--- config.mk ---
export PLATFORM = asap7
export DESIGN_NAME = adder_frame_acc
export DESIGN_NICKNAME = d
export VERILOG_FILES = /design/src/rtl/adder_frame_acc.sv
export SDC_FILE = /design/constraint.sdc
export NUM_CORES = 1
export LEC_CHECK = 0
export BUFFER_PORTS_ARGS = -buffer_cell BUFx4_ASAP7_75t_R
export CAP_MARGIN = 20
export CELL_PAD_IN_SITES_DETAIL_PLACEMENT = 0
export CELL_PAD_IN_SITES_GLOBAL_PLACEMENT = 1
export CORE_ASPECT_RATIO = 0.8
export CORE_UTILIZATION = 35
export CORNER = TC
export DETAILED_ROUTE_END_ITERATION = 12
export PLACE_DENSITY_LB_ADDON = 0.1
export REMOVE_ABC_BUFFERS = 1
export SLEW_MARGIN = 15
export SYNTH_ARGS = -nofsm -noshare
export SYNTH_HDL_FRONTEND = slang
export SYNTH_SLANG_ARGS = --single-unit
export TNS_END_PERCENT = 20
--- constraint.sdc ---
# times in ps, capacitances in fF
create_clock -name clk -period 340 [get_ports clk]
set_input_delay 68 -clock clk [delete_from_list [all_inputs] [get_ports clk]]
set_output_delay 68 -clock clk [all_outputs]
set_load 5 [all_outputs]
--- src/rtl/adder_frame_acc.sv ---
// Frame accumulator for the adder sum stream: sums FRAME_LEN valid samples with
// saturation and queues completed frame totals in a FWFT FIFO with drop counting.
module adder_frame_acc #(
  parameter int unsigned DATA_W     = 9,
  parameter int unsigned ACC_W      = 16,
  parameter int unsigned FRAME_LEN  = 4,
  parameter int unsigned FIFO_DEPTH = 4
) (
  input  logic              clk,
  input  logic              rst_n,
  input  logic              valid_in,
  input  logic [DATA_W-1:0] c_in,
  output logic              out_valid,
  input  logic              out_ready,
  output logic [ACC_W-1:0]  out_sum,
  output logic              out_ovf,
  output logic [7:0]        drop_cnt
);

  localparam int unsigned CNT_W = (FRAME_LEN > 1) ? $clog2(FRAME_LEN) : 1;
  localparam int unsigned PTR_W = (FIFO_DEPTH > 1) ? $clog2(FIFO_DEPTH) : 1;
  localparam int unsigned OCC_W = $clog2(FIFO_DEPTH + 1);

  typedef struct packed {
    logic             ovf;
    logic [ACC_W-1:0] sum;
  } frame_t;

  logic [ACC_W-1:0] acc_q, acc_d;
  logic [CNT_W-1:0] cnt_q, cnt_d;
  logic             ovf_q, ovf_d;
  logic [PTR_W-1:0] wr_ptr_q, wr_ptr_d;
  logic [PTR_W-1:0] rd_ptr_q, rd_ptr_d;
  logic [OCC_W-1:0] occ_q, occ_d;
  logic [7:0]       drop_q, drop_d;
  logic             out_valid_q, out_valid_d;
  frame_t           mem_q [FIFO_DEPTH];

  logic [ACC_W:0]   sum_ext;
  logic             sat;
  frame_t           result;
  logic             frame_done;
  logic             pop;
  logic             push;

  // Circular pointer increment; wraps at FIFO_DEPTH so non-power-of-2 depths work.
  function automatic logic [PTR_W-1:0] ptr_inc(input logic [PTR_W-1:0] p);
    return (p == PTR_W'(FIFO_DEPTH - 1)) ? '0 : p + PTR_W'(1);
  endfunction

  always_comb begin
    acc_d       = acc_q;
    cnt_d       = cnt_q;
    ovf_d       = ovf_q;
    wr_ptr_d    = wr_ptr_q;
    rd_ptr_d    = rd_ptr_q;
    occ_d       = occ_q;
    drop_d      = drop_q;

    // Extra bit catches the carry; a sticky overflow keeps the frame pinned at max.
    sum_ext     = {1'b0, acc_q} + (ACC_W + 1)'(c_in);
    sat         = sum_ext[ACC_W] | ovf_q;
    result.ovf  = sat;
    result.sum  = sat ? '1 : sum_ext[ACC_W-1:0];

    frame_done  = valid_in && (cnt_q == CNT_W'(FRAME_LEN - 1));
    pop         = out_valid_q && out_ready;
    push        = frame_done && ((occ_q != OCC_W'(FIFO_DEPTH)) || pop);

    if (valid_in) begin
      if (frame_done) begin
        acc_d = '0;
        cnt_d = '0;
        ovf_d = 1'b0;
      end else begin
        acc_d = result.sum;
        cnt_d = cnt_q + CNT_W'(1);
        ovf_d = sat;
      end
    end

    if (frame_done && !push && (drop_q != 8'hFF)) begin
      drop_d = drop_q + 8'd1;
    end

    if (push) wr_ptr_d = ptr_inc(wr_ptr_q);
    if (pop)  rd_ptr_d = ptr_inc(rd_ptr_q);
    occ_d       = occ_q + OCC_W'(push) - OCC_W'(pop);
    out_valid_d = (occ_d != '0);
  end

  always_ff @(posedge clk or negedge rst_n) begin
    if (!rst_n) begin
      acc_q       <= '0;
      cnt_q       <= '0;
      ovf_q       <= 1'b0;
      wr_ptr_q    <= '0;
      rd_ptr_q    <= '0;
      occ_q       <= '0;
      drop_q      <= '0;
      out_valid_q <= 1'b0;
      for (int i = 0; i < int'(FIFO_DEPTH); i++) begin
        mem_q[i] <= '0;
      end
    end else begin
      acc_q       <= acc_d;
      cnt_q       <= cnt_d;
      ovf_q       <= ovf_d;
      wr_ptr_q    <= wr_ptr_d;
      rd_ptr_q    <= rd_ptr_d;
      occ_q       <= occ_d;
      drop_q      <= drop_d;
      out_valid_q <= out_valid_d;
      if (push) begin
        mem_q[wr_ptr_q] <= result;
      end
    end
  end

  assign out_valid = out_valid_q;
  assign out_sum   = mem_q[rd_ptr_q].sum;
  assign out_ovf   = mem_q[rd_ptr_q].ovf;
  assign drop_cnt  = drop_q;

endmodule

==> results of run 1 <==
[cells in the mapped netlist, types with 18 or more instances]
| cell | number |
|---|---|
| AND2x2 | 18 |
| AO21x1 | 29 |
| BUFx2 | 28 |
| DFFASRHQNx1 | 103 |
| INVx1 | 57 |
| NAND2x1 | 77 |
| OA211x2 | 28 |
| OA21x2 | 54 |
| OAI21x1 | 20 |
| OR2x2 | 29 |
| OR3x1 | 18 |
| XNOR2x2 | 21 |
[kinds of logic after synthesis]
| group | count (synthesis) |
|---|---|
| simple gates | 175 |
| xor+xnor | 28 |
| flops | 103 |
| compound gates | 182 |
| buf+inv | 87 |
| fa+ha+maj | 3 |
| other cells | 1 |
[power by group]
| group | internal (mW) | switching [mW] |
|---|---|---|
| combinational | 0.747 | 0.679 |
| sequential | 0.594 | 0.141 |
| clock | 0.0626 | 0.137 |
| total | 1.40 | 0.956 |
[timing repair]
action	CTS	global route
gates cloned	5	0
endpoints found under the hold margin	0	0
setup buffers	1	1
resized for setup	73	3
pin swaps	23	12
setup endpoints to repair	98	98
[metrics by stage]
stage          instances  total power [mW]  utilization
2_1_floorplan        652              1.72            -
3_3_place_gp         835              2.02        0.414
3_5_place_dp         835              2.03        0.414
4_1_cts              857              2.37        0.436
5_1_grt              858              2.45        0.437
6_report             858              2.36        0.437
[flip-flops by register name, summed over array words and instances, names as in the netlist]
register	count
mem_q	68
acc_q	16
drop_cnt	8
occ_q	3
cnt_q	2
rd_ptr_q	2
wr_ptr_q	2
out_valid	1
ovf_q	1
[critical path, delay by kind of cell (launching register included)]
kind / cells / cell delay (ps)
simple gates: 5 / 124
compound gates: 3 / 102
flops: 1 / 66
fa+ha+maj: 1 / 30
buf+inv: 2 / 43
[final timing paths]
path,startpoint,end,slack (ps),depth (start not counted)
max reg2reg,acc_q[0],acc_q[3],-28,11
min in group clk,out_ready,rd_ptr_q[1],45,3
min,rst_n,mem_q[67],19,1
max,acc_q[0],acc_q[3],-28,11
min reg2reg,mem_q[49],mem_q[49],56,1
max in group asynchronous,rst_n,cnt_q[0],210,2
[layout make-up]
cell class,instances,area share
Multi-Input combinational cell,388,0.412
Sequential cell,103,0.372
Tap cell,102,0.0284
Timing Repair Buffer,88,0.100
Inverter,58,0.0249
Clock inverter,6,0.00960
Tie cell,103,0.0430
Clock buffer,10,0.00946
[layer usage]
layer  wire (microns)  vias to the layer above
M7                  0                        -
M6                  0                        0
M5                 34                        0
M4                104                       34
M3                919                      239
M2                866                     3514
M1                  -                     2205
==> key figures, run 1 <==
Floorplan
  – IO Pins: 39
  – Core Rows: 51
  – Core area: between 200 and 250 sq um
  – Starting Density: 0.358
  – Die Footprint: 313 sq um
  – Die height: 16.0 microns
  – Die W: 19.5 microns

Critical path
  – CP max-delay cell: DFFASRHQNx1
  – Crit Path Class: flop to flop
  – Crit path launch type: flop
  – Largest fanout on the critical path: 7
  – Max stage delay on crit path: 66 ps
  – Crit path cell chain: INVx1 -> NAND2x1 -> FAx1 -> AND2x2 -> AO221x1 -> NAND3x1 -> AO31x2 -> NAND2x2 -> BUFx4f -> OR4x1 -> OA211x2
  – Critical Path RT: 409 ps
  – Worst Path Arrival: ~440 ps
  – Setup crit end kind: flop

Cells and area
  – Register area: 39.0 sq um
  – Fraction of layout cells with a size suffix above 1: 0.377
  – Fill cells: 1,215
  – Nets: 766
  – Layout area overhead: 22.0%
  – Design Area, Final: 105 sq um
  – Multi-input logic area: 43.2 sq um
  – Ant. Diodes: 0
  – Most frequent cells in the layout: DFFASRHQNx1, TIEHIx1, NAND2x1

Hold path
  – Min-delay worst type: primary input to async pin

Clock network
  – TritonCTS Buffers: 9
  – CTS H-Tree Depth: 3
  – Hold buffer count at CTS: 0
  – Clock root cell: BUFx4
  – CTS clk-pin slew, worst paths: around 33 ps
  – Clock sinks: between 100 and 150
  – CTS tree: built
  – Skew-Pair Late Insertion Delay: 69 ps
  – Clock tree buffer depth: 2

GRT
  – Grt M2 use: 0.190
  – Grt total ovfl: 0
  – Vias in the first global route: roughly 5,500
  – Largest net degree at the start of global routing: 57
  – GR Layer Usage M3: 0.147
  – GR peak layer: M2
  – GR Util M4: 0.0183
  – First-pass GRT wire length: 2990 microns
  – GRT Overall Usage: 0.0759

Yosys
  – Post-synth cell types: 37
  – Cells after Synth: 579
  – Main synth FF type: DFFASRHQNx1
  – Area leader, netlist: DFFASRHQNx1
  – Simple-gate share of the synthesized area: 0.184
  – Area share of the largest cell type after synthesis: 0.454
  – Seq/Total Area, Yosys: 0.454
  – Synth top area cells: DFFASRHQNx1, NAND2x1, OA21x2
  – Largest family of logic cells by synthesized area: compound AO/OA/AOI/OAI gates
  – Mapped cell area: 85.9 sq um
  – XOR/XNOR Fraction of Synth Area: 0.0524
  – Complex-gate fraction of the synthesized area: 0.248
  – Yosys synthesis warning count: 1
  – Adder-cell share of the synthesized area: 0.00628
  – Avg Cell Area, Syn: 0.148 sq um
  – FFs w/ async S/R, synth: 1.00
  – Synth Register Bits: 103

Run
  – Max Cap Viol: 0

Pwr
  – Leakage power: 75.3 nW
  – Peak VDD IR: 3730 uV
  – PwrDens: about 23,000 nW/um^2

Routing
  – Drt pass-1 iters: 4
  – Detailed-route via count: between 5,000 and 6,000
  – ANT nets after route: 0
  – Via density: between 6 and 7
  – Drt drc: 0
  – DR iter-0 viols: 127
  – Total detailed-routing wirelength: 1920 microns
  – Drt wl/cell: 2.24 microns

Outcome
  – Failing checks: setup timing
  – Status: finished, violations left

Place
  – HPWL after detailed placement: 1290 microns
  – Post-Place Setup Slack: -46.8 ps
  – Routability cong.: around 0.53
  – Placement Cell Area: 99.4 sq um
  – Port Buffer Count: 38

STA
  – Setup Viol. Count Final: 97
  – TNS Setup: -1885 ps
  – FMAX: 2720 MHz
  – RSZ-0062 raised after global routing: yes
  – Clock Skew: 5.42 ps
  – Worst Tran Pin Value: 154 ps
  – Final max-slew violation count: 0
  – Period Utilization, post-route: 1.08
  – Final hold vios: 0
  – Fin worst setup slack: -27.8 ps
  – Hold slack: 18.8 ps
  – Slew margin rel.: 0.520
  – Tmin final: around 370 ps
No activity file was read; power rests on OpenSTA's default activity.
==> run 2, diff against run 1 <==
CORE_ASPECT_RATIO = default   (was 0.8)
==> key figures, run 2 (same netlist as run 1, synthesis figures left out) <==
STA
  – Final max-slew violation count: 0
  – Worst Tran Pin Value: 136 ps
  – RSZ-0062 raised after global routing: yes
  – Clock Skew: 6.08 ps
  – FMAX: 2760 MHz
  – Period Utilization, post-route: 1.07
  – Tmin final: 362 ps
  – Final hold vios: 0
  – Fin worst setup slack: -22.3 ps
  – Slew margin rel.: 0.575
  – Setup Viol. Count Final: 97

Place
  – Post-Place Setup Slack: -47.0 ps
  – Placement Cell Area: 102 sq um
  – Routability cong.: 0.552
  – HPWL after detailed placement: 1300 microns
  – Port Buffer Count: 38

Routing
  – ANT nets after route: 0
  – Detailed-route via count: 6,065
  – Drt drc: 0
  – Drt wl/cell: between 2 and 2.5 microns
  – Total detailed-routing wirelength: 1860 microns
  – Drt pass-1 iters: 4
  – DR iter-0 viols: 140
  – Via density: 6.81

Critical path
  – Largest fanout on the critical path: 8
  – Crit Path Class: flop to flop
  – Worst Path Arrival: 429 ps
  – Setup crit end kind: flop
  – Critical Path Start: acc_q[0]
  – Critical Path RT: 407 ps
  – Reg2reg start: acc_q[0]
  – Crit path launch type: flop

Cells and area
  – Fill cells: about 1,200
  – Reg with most FFs: mem_q
  – Layout area overhead: 24.1%
  – Most frequent cells in the layout: DFFASRHQNx1, TIEHIx1, NAND2x1
  – Nets: 786
  – Ant. Diodes: 0
  – Max reg flops: 68
  – Design Area, Final: 107 sq um
  – Fraction of layout cells with a size suffix above 1: 0.381

Clock network
  – Hold buffer count at CTS: 0
  – TritonCTS Buffers: 9
  – CTS H-Tree Depth: 3
  – CTS tree: built
  – Skew-Pair Late Insertion Delay: 69 ps
  – Clock sinks: 103
  – CTS clk-pin slew, worst paths: 34 ps
  – Clock root cell: BUFx4
  – Clock tree buffer depth: 2

Pwr
  – PwrDens: 22,200 nW/um^2
  – Leakage power: between 70 and 80 nW
  – Pwr Total: 2.37 mW
  – Peak VDD IR: 7740 uV

GRT
  – Grt total ovfl: 0
  – Vias in the first global route: 5,604
  – GRT Overall Usage: 0.0728
  – First-pass GRT wire length: around 2900 microns
  – Largest net degree at the start of global routing: 50

Floorplan
  – Core Rows: 57
  – Die height: 17.7 microns
  – Die Footprint: 312 sq um
  – Die W: 17.7 microns
  – Starting Density: 0.358
  – IO Pins: 39
  – Core area: between 200 and 250 sq um

Hold path
  – Min-delay worst type: primary input to async pin

Outcome
  – Failing checks: setup timing
  – Status: finished, violations left

Run
  – Max Cap Viol: 0
## run 2: cell types whose count changed in the layout (fill, tap and decap cells not counted), sizes merged
cell / before / now
INV: 62 / 61
BUF: 98 / 119
## run 2: final cells by class
class	instances	area, sq um	share of cell area
Clock buffer	11	1.20	0.0112
Clock inverter	5	0.875	0.00820
Inverter	58	2.60	0.0243
Multi-Input combinational cell	388	42.7	0.400
Sequential cell	103	39.0	0.366
Tap cell	114	3.32	0.0312
Tie cell	103	4.51	0.0422
Timing Repair Buffer	108	12.5	0.117
## run 2: through the flow
stage | hold slack, ps | TNS (ps) | instances | util
2_1_floorplan | 46.8 | -7059 | 652 | -
3_3_place_gp | 56.3 | -2346 | 865 | 0.423
3_5_place_dp | 56.9 | -2663 | 865 | 0.423
4_1_cts | 16.8 | -1514 | 889 | 0.443
5_1_grt | 14.0 | -2530 | 890 | 0.444
6_report | 15.6 | -1427 | 890 | 0.444
## run 2: final timing paths
kind / end / slack, ps / depth (start not counted)
max in group asynchronous: mem_q[56] / 211 / 2
worst min-delay path: drop_cnt[7] / 16 / 1
worst max-delay path: acc_q[3] / -22 / 11
min in group clk: rd_ptr_q[1] / 46 / 3
worst max register to register: acc_q[3] / -22 / 11
worst min register to register: mem_q[50] / 56 / 1
## run 2: where the power goes
group / switching [mW] / leakage [nW] / internal (mW)
Sequential: 0.138 / 19.3 / 0.594
Clock: 0.130 / 1.99 / 0.0716
Combinational: 0.673 / 56.9 / 0.761
## run 2: metal layers
metal	wire, microns	global-route usage	up-vias	share of wire
M6	0	0	0	0
M1	-	-	2244	-
M4	102	0.0146	27	0.055
M3	906	0.144	266	0.49
M2	820	0.182	3528	0.44
M7	0	0	-	0
M5	28	0.0145	0	0.015
## run 2: worst max-delay path, cell delays in order (launching register included)
cell and delay [ps]:
DFFASRHQNx1 69, INVx2 18, NAND2x2 16, FAx1 24, AND2x2 32, AO221x1 37
NAND3x1 21, AO31x2 31, NAND2x2 15, BUFx6f 25, OR4x1 33, OA211x2 38
## run 2: repair_timing
item	in CTS	in global routing
endpoints found under the hold margin	0	0
setup buffers	4	1
gates resized for setup	58	7
pin swaps	11	10
endpoints found under the setup margin	98	98
cloned	4	0
==> run 3, diff against run 2 <==
CELL_PAD_IN_SITES_DETAIL_PLACEMENT = 1   (was 0)
==> key figures, run 3 (same netlist as run 1, synthesis figures left out) <==
Outcome
  – Status: finished, violations left
  – Failing checks: setup timing

Routing
  – Via density: 6.80
  – ANT nets after route: 0
  – Routed wl M4: 99 microns
  – DRT M2 WL: approximately 850 microns
  – Drt drc: 0
  – DR iter-0 viols: 123
  – Total detailed-routing wirelength: just under 2000 microns
  – Drt pass-1 iters: 3
  – Drt wl/cell: between 2 and 2.5 microns
  – DR WL M3: 964 microns
  – Detailed-route via count: 6,043

STA
  – RSZ-0062 raised after global routing: yes
  – TNS Setup: -1597 ps
  – Final max-slew violation count: 0
  – Setup Viol. Count Final: 95
  – Slew margin rel.: 0.533
  – Clock Skew: about 5.7 ps
  – FMAX: 2740 MHz
  – Period Utilization, post-route: 1.07
  – Hold slack: 11.1 ps
  – Final hold vios: 0
  – Tmin final: 365 ps
  – Worst Tran Pin Value: 150 ps
  – Fin worst setup slack: -25.5 ps

Pwr
  – PwrDens: 22,300 nW/um^2
  – Switching pwr: 947 uW
  – Peak VDD IR: 8330 uV
  – Combinational power share: 0.605
  – Internal: 1.42 mW
  – Leakage power: 78.1 nW
  – Sw frac: 0.400
  – Flop pwr share: 0.310
  – Clock power frac: 0.086

Floorplan
  – Core Rows: 57
  – Die height: 17.7 microns
  – Die Footprint: 312 sq um
  – Core area: 240 sq um
  – Starting Density: 0.358
  – IO Pins: 39
  – Die W: 17.7 microns

Critical path
  – Setup crit end kind: flop
  – Largest fanout on the critical path: 7
  – Worst Path Arrival: 432 ps
  – Critical Path RT: a little over 400 ps
  – Crit path launch type: flop
  – Crit Path Class: flop to flop

Cells and area
  – Fill cells: between 1,000 and 1,500
  – Multi-input logic area: 43.1 sq um
  – Nets: 785
  – Ant. Diodes: 0
  – Register area: between 30 and 40 sq um
  – Layout area overhead: 23.6%
  – Reg with most FFs: mem_q
  – Most frequent cells in the layout: DFFASRHQNx1, TIEHIx1, NAND2x1
  – Fraction of layout cells with a size suffix above 1: 0.390
  – Max reg flops: 68

GRT
  – GRT Overall Usage: 0.0756
  – Vias in the first global route: 5,775
  – Grt total ovfl: 0
  – First-pass GRT wire length: 3080 microns
  – Largest net degree at the start of global routing: 50

Place
  – HPWL after detailed placement: 1370 microns
  – Routability cong.: 0.552
  – Post-Place Setup Slack: -50.3 ps
  – Port Buffer Count: 38

Clock network
  – CTS H-Tree Depth: 3
  – Clock root cell: BUFx4
  – Clock tree buffer depth: 2
  – Hold buffer count at CTS: 0
  – CTS tree: built
  – CTS clk-pin slew, worst paths: between 30 and 40 ps
  – Clock sinks: slightly above 100
  – TritonCTS Buffers: 9
  – Skew-Pair Late Insertion Delay: 68 ps

Hold path
  – Min-delay worst type: primary input to async pin

Run
  – Max Cap Viol: 0
## run 3: worst paths after layout
path / startpoint / to / slack, ps / cells after the start
setup reg to reg: acc_q[0] / acc_q[3] / -25 / 11
min in group clk: out_ready / rd_ptr_q[1] / 47 / 3
setup / recovery: acc_q[0] / acc_q[3] / -25 / 11
hold reg to reg: mem_q[13] / mem_q[13] / 56 / 1
hold / removal: rst_n / drop_cnt[7] / 11 / 1
max in group asynchronous: rst_n / mem_q[56] / 208 / 2
## run 3: metal layers
layer | part of all wire | up-vias | global-route usage
M1 | - | 2242 | -
M2 | 0.44 | 3572 | 0.187
M3 | 0.50 | 201 | 0.153
M4 | 0.051 | 28 | 0.0159
M5 | 0.015 | 0 | 0.0132
M6 | 0 | 0 | 0
M7 | 0 | - | 0
## run 3: power groups by stage
stage	sequential (mW)	clock, mW	combinational, mW
after floorplan	0.769	0	0.948
after global placement	0.746	0	1.30
after detailed placement	0.748	0	1.32
after CTS	0.734	0.207	1.44
after global routing	0.745	0.216	1.50
final	0.733	0.203	1.43
## run 3: repair_timing
action	CTS	global route
hold endpoints to repair	0	0
endpoints found under the setup margin	98	98
setup buffers	3	3
pin swaps	24	32
cloned	4	0
gates resized for setup	57	10
## run 3: final cells by class
type	count	share of cell area
Clock inverter	5	0.00467
Inverter	58	0.0244
Tie cell	103	0.0424
Timing Repair Buffer	107	0.113
Clock buffer	11	0.0113
Tap cell	114	0.0313
Multi-Input combinational cell	388	0.405
Sequential cell	103	0.367
## run 3: critical path, stage by stage, from the launching register on
cell	delay, ps
DFFASRHQNx1	69
INVx2	17
NAND2x2	18
FAx1	26
AND2x2	31
AO221x1	37
NAND3x1	24
AO31x2	31
NAND2x2	15
BUFx6f	25
OR4x1	32
OA211x2	38
## run 3: metrics by stage
stage / cell area [sq um] / utilization / cells / total power [mW]
finish: 106 / 0.442 / 889 / 2.37
global route: 106 / 0.442 / 889 / 2.46
CTS: 106 / 0.441 / 888 / 2.38
detailed placement: 102 / 0.423 / 865 / 2.06
global placement: 102 / 0.423 / 865 / 2.05
floorplan: 88.3 / - / 652 / 1.72
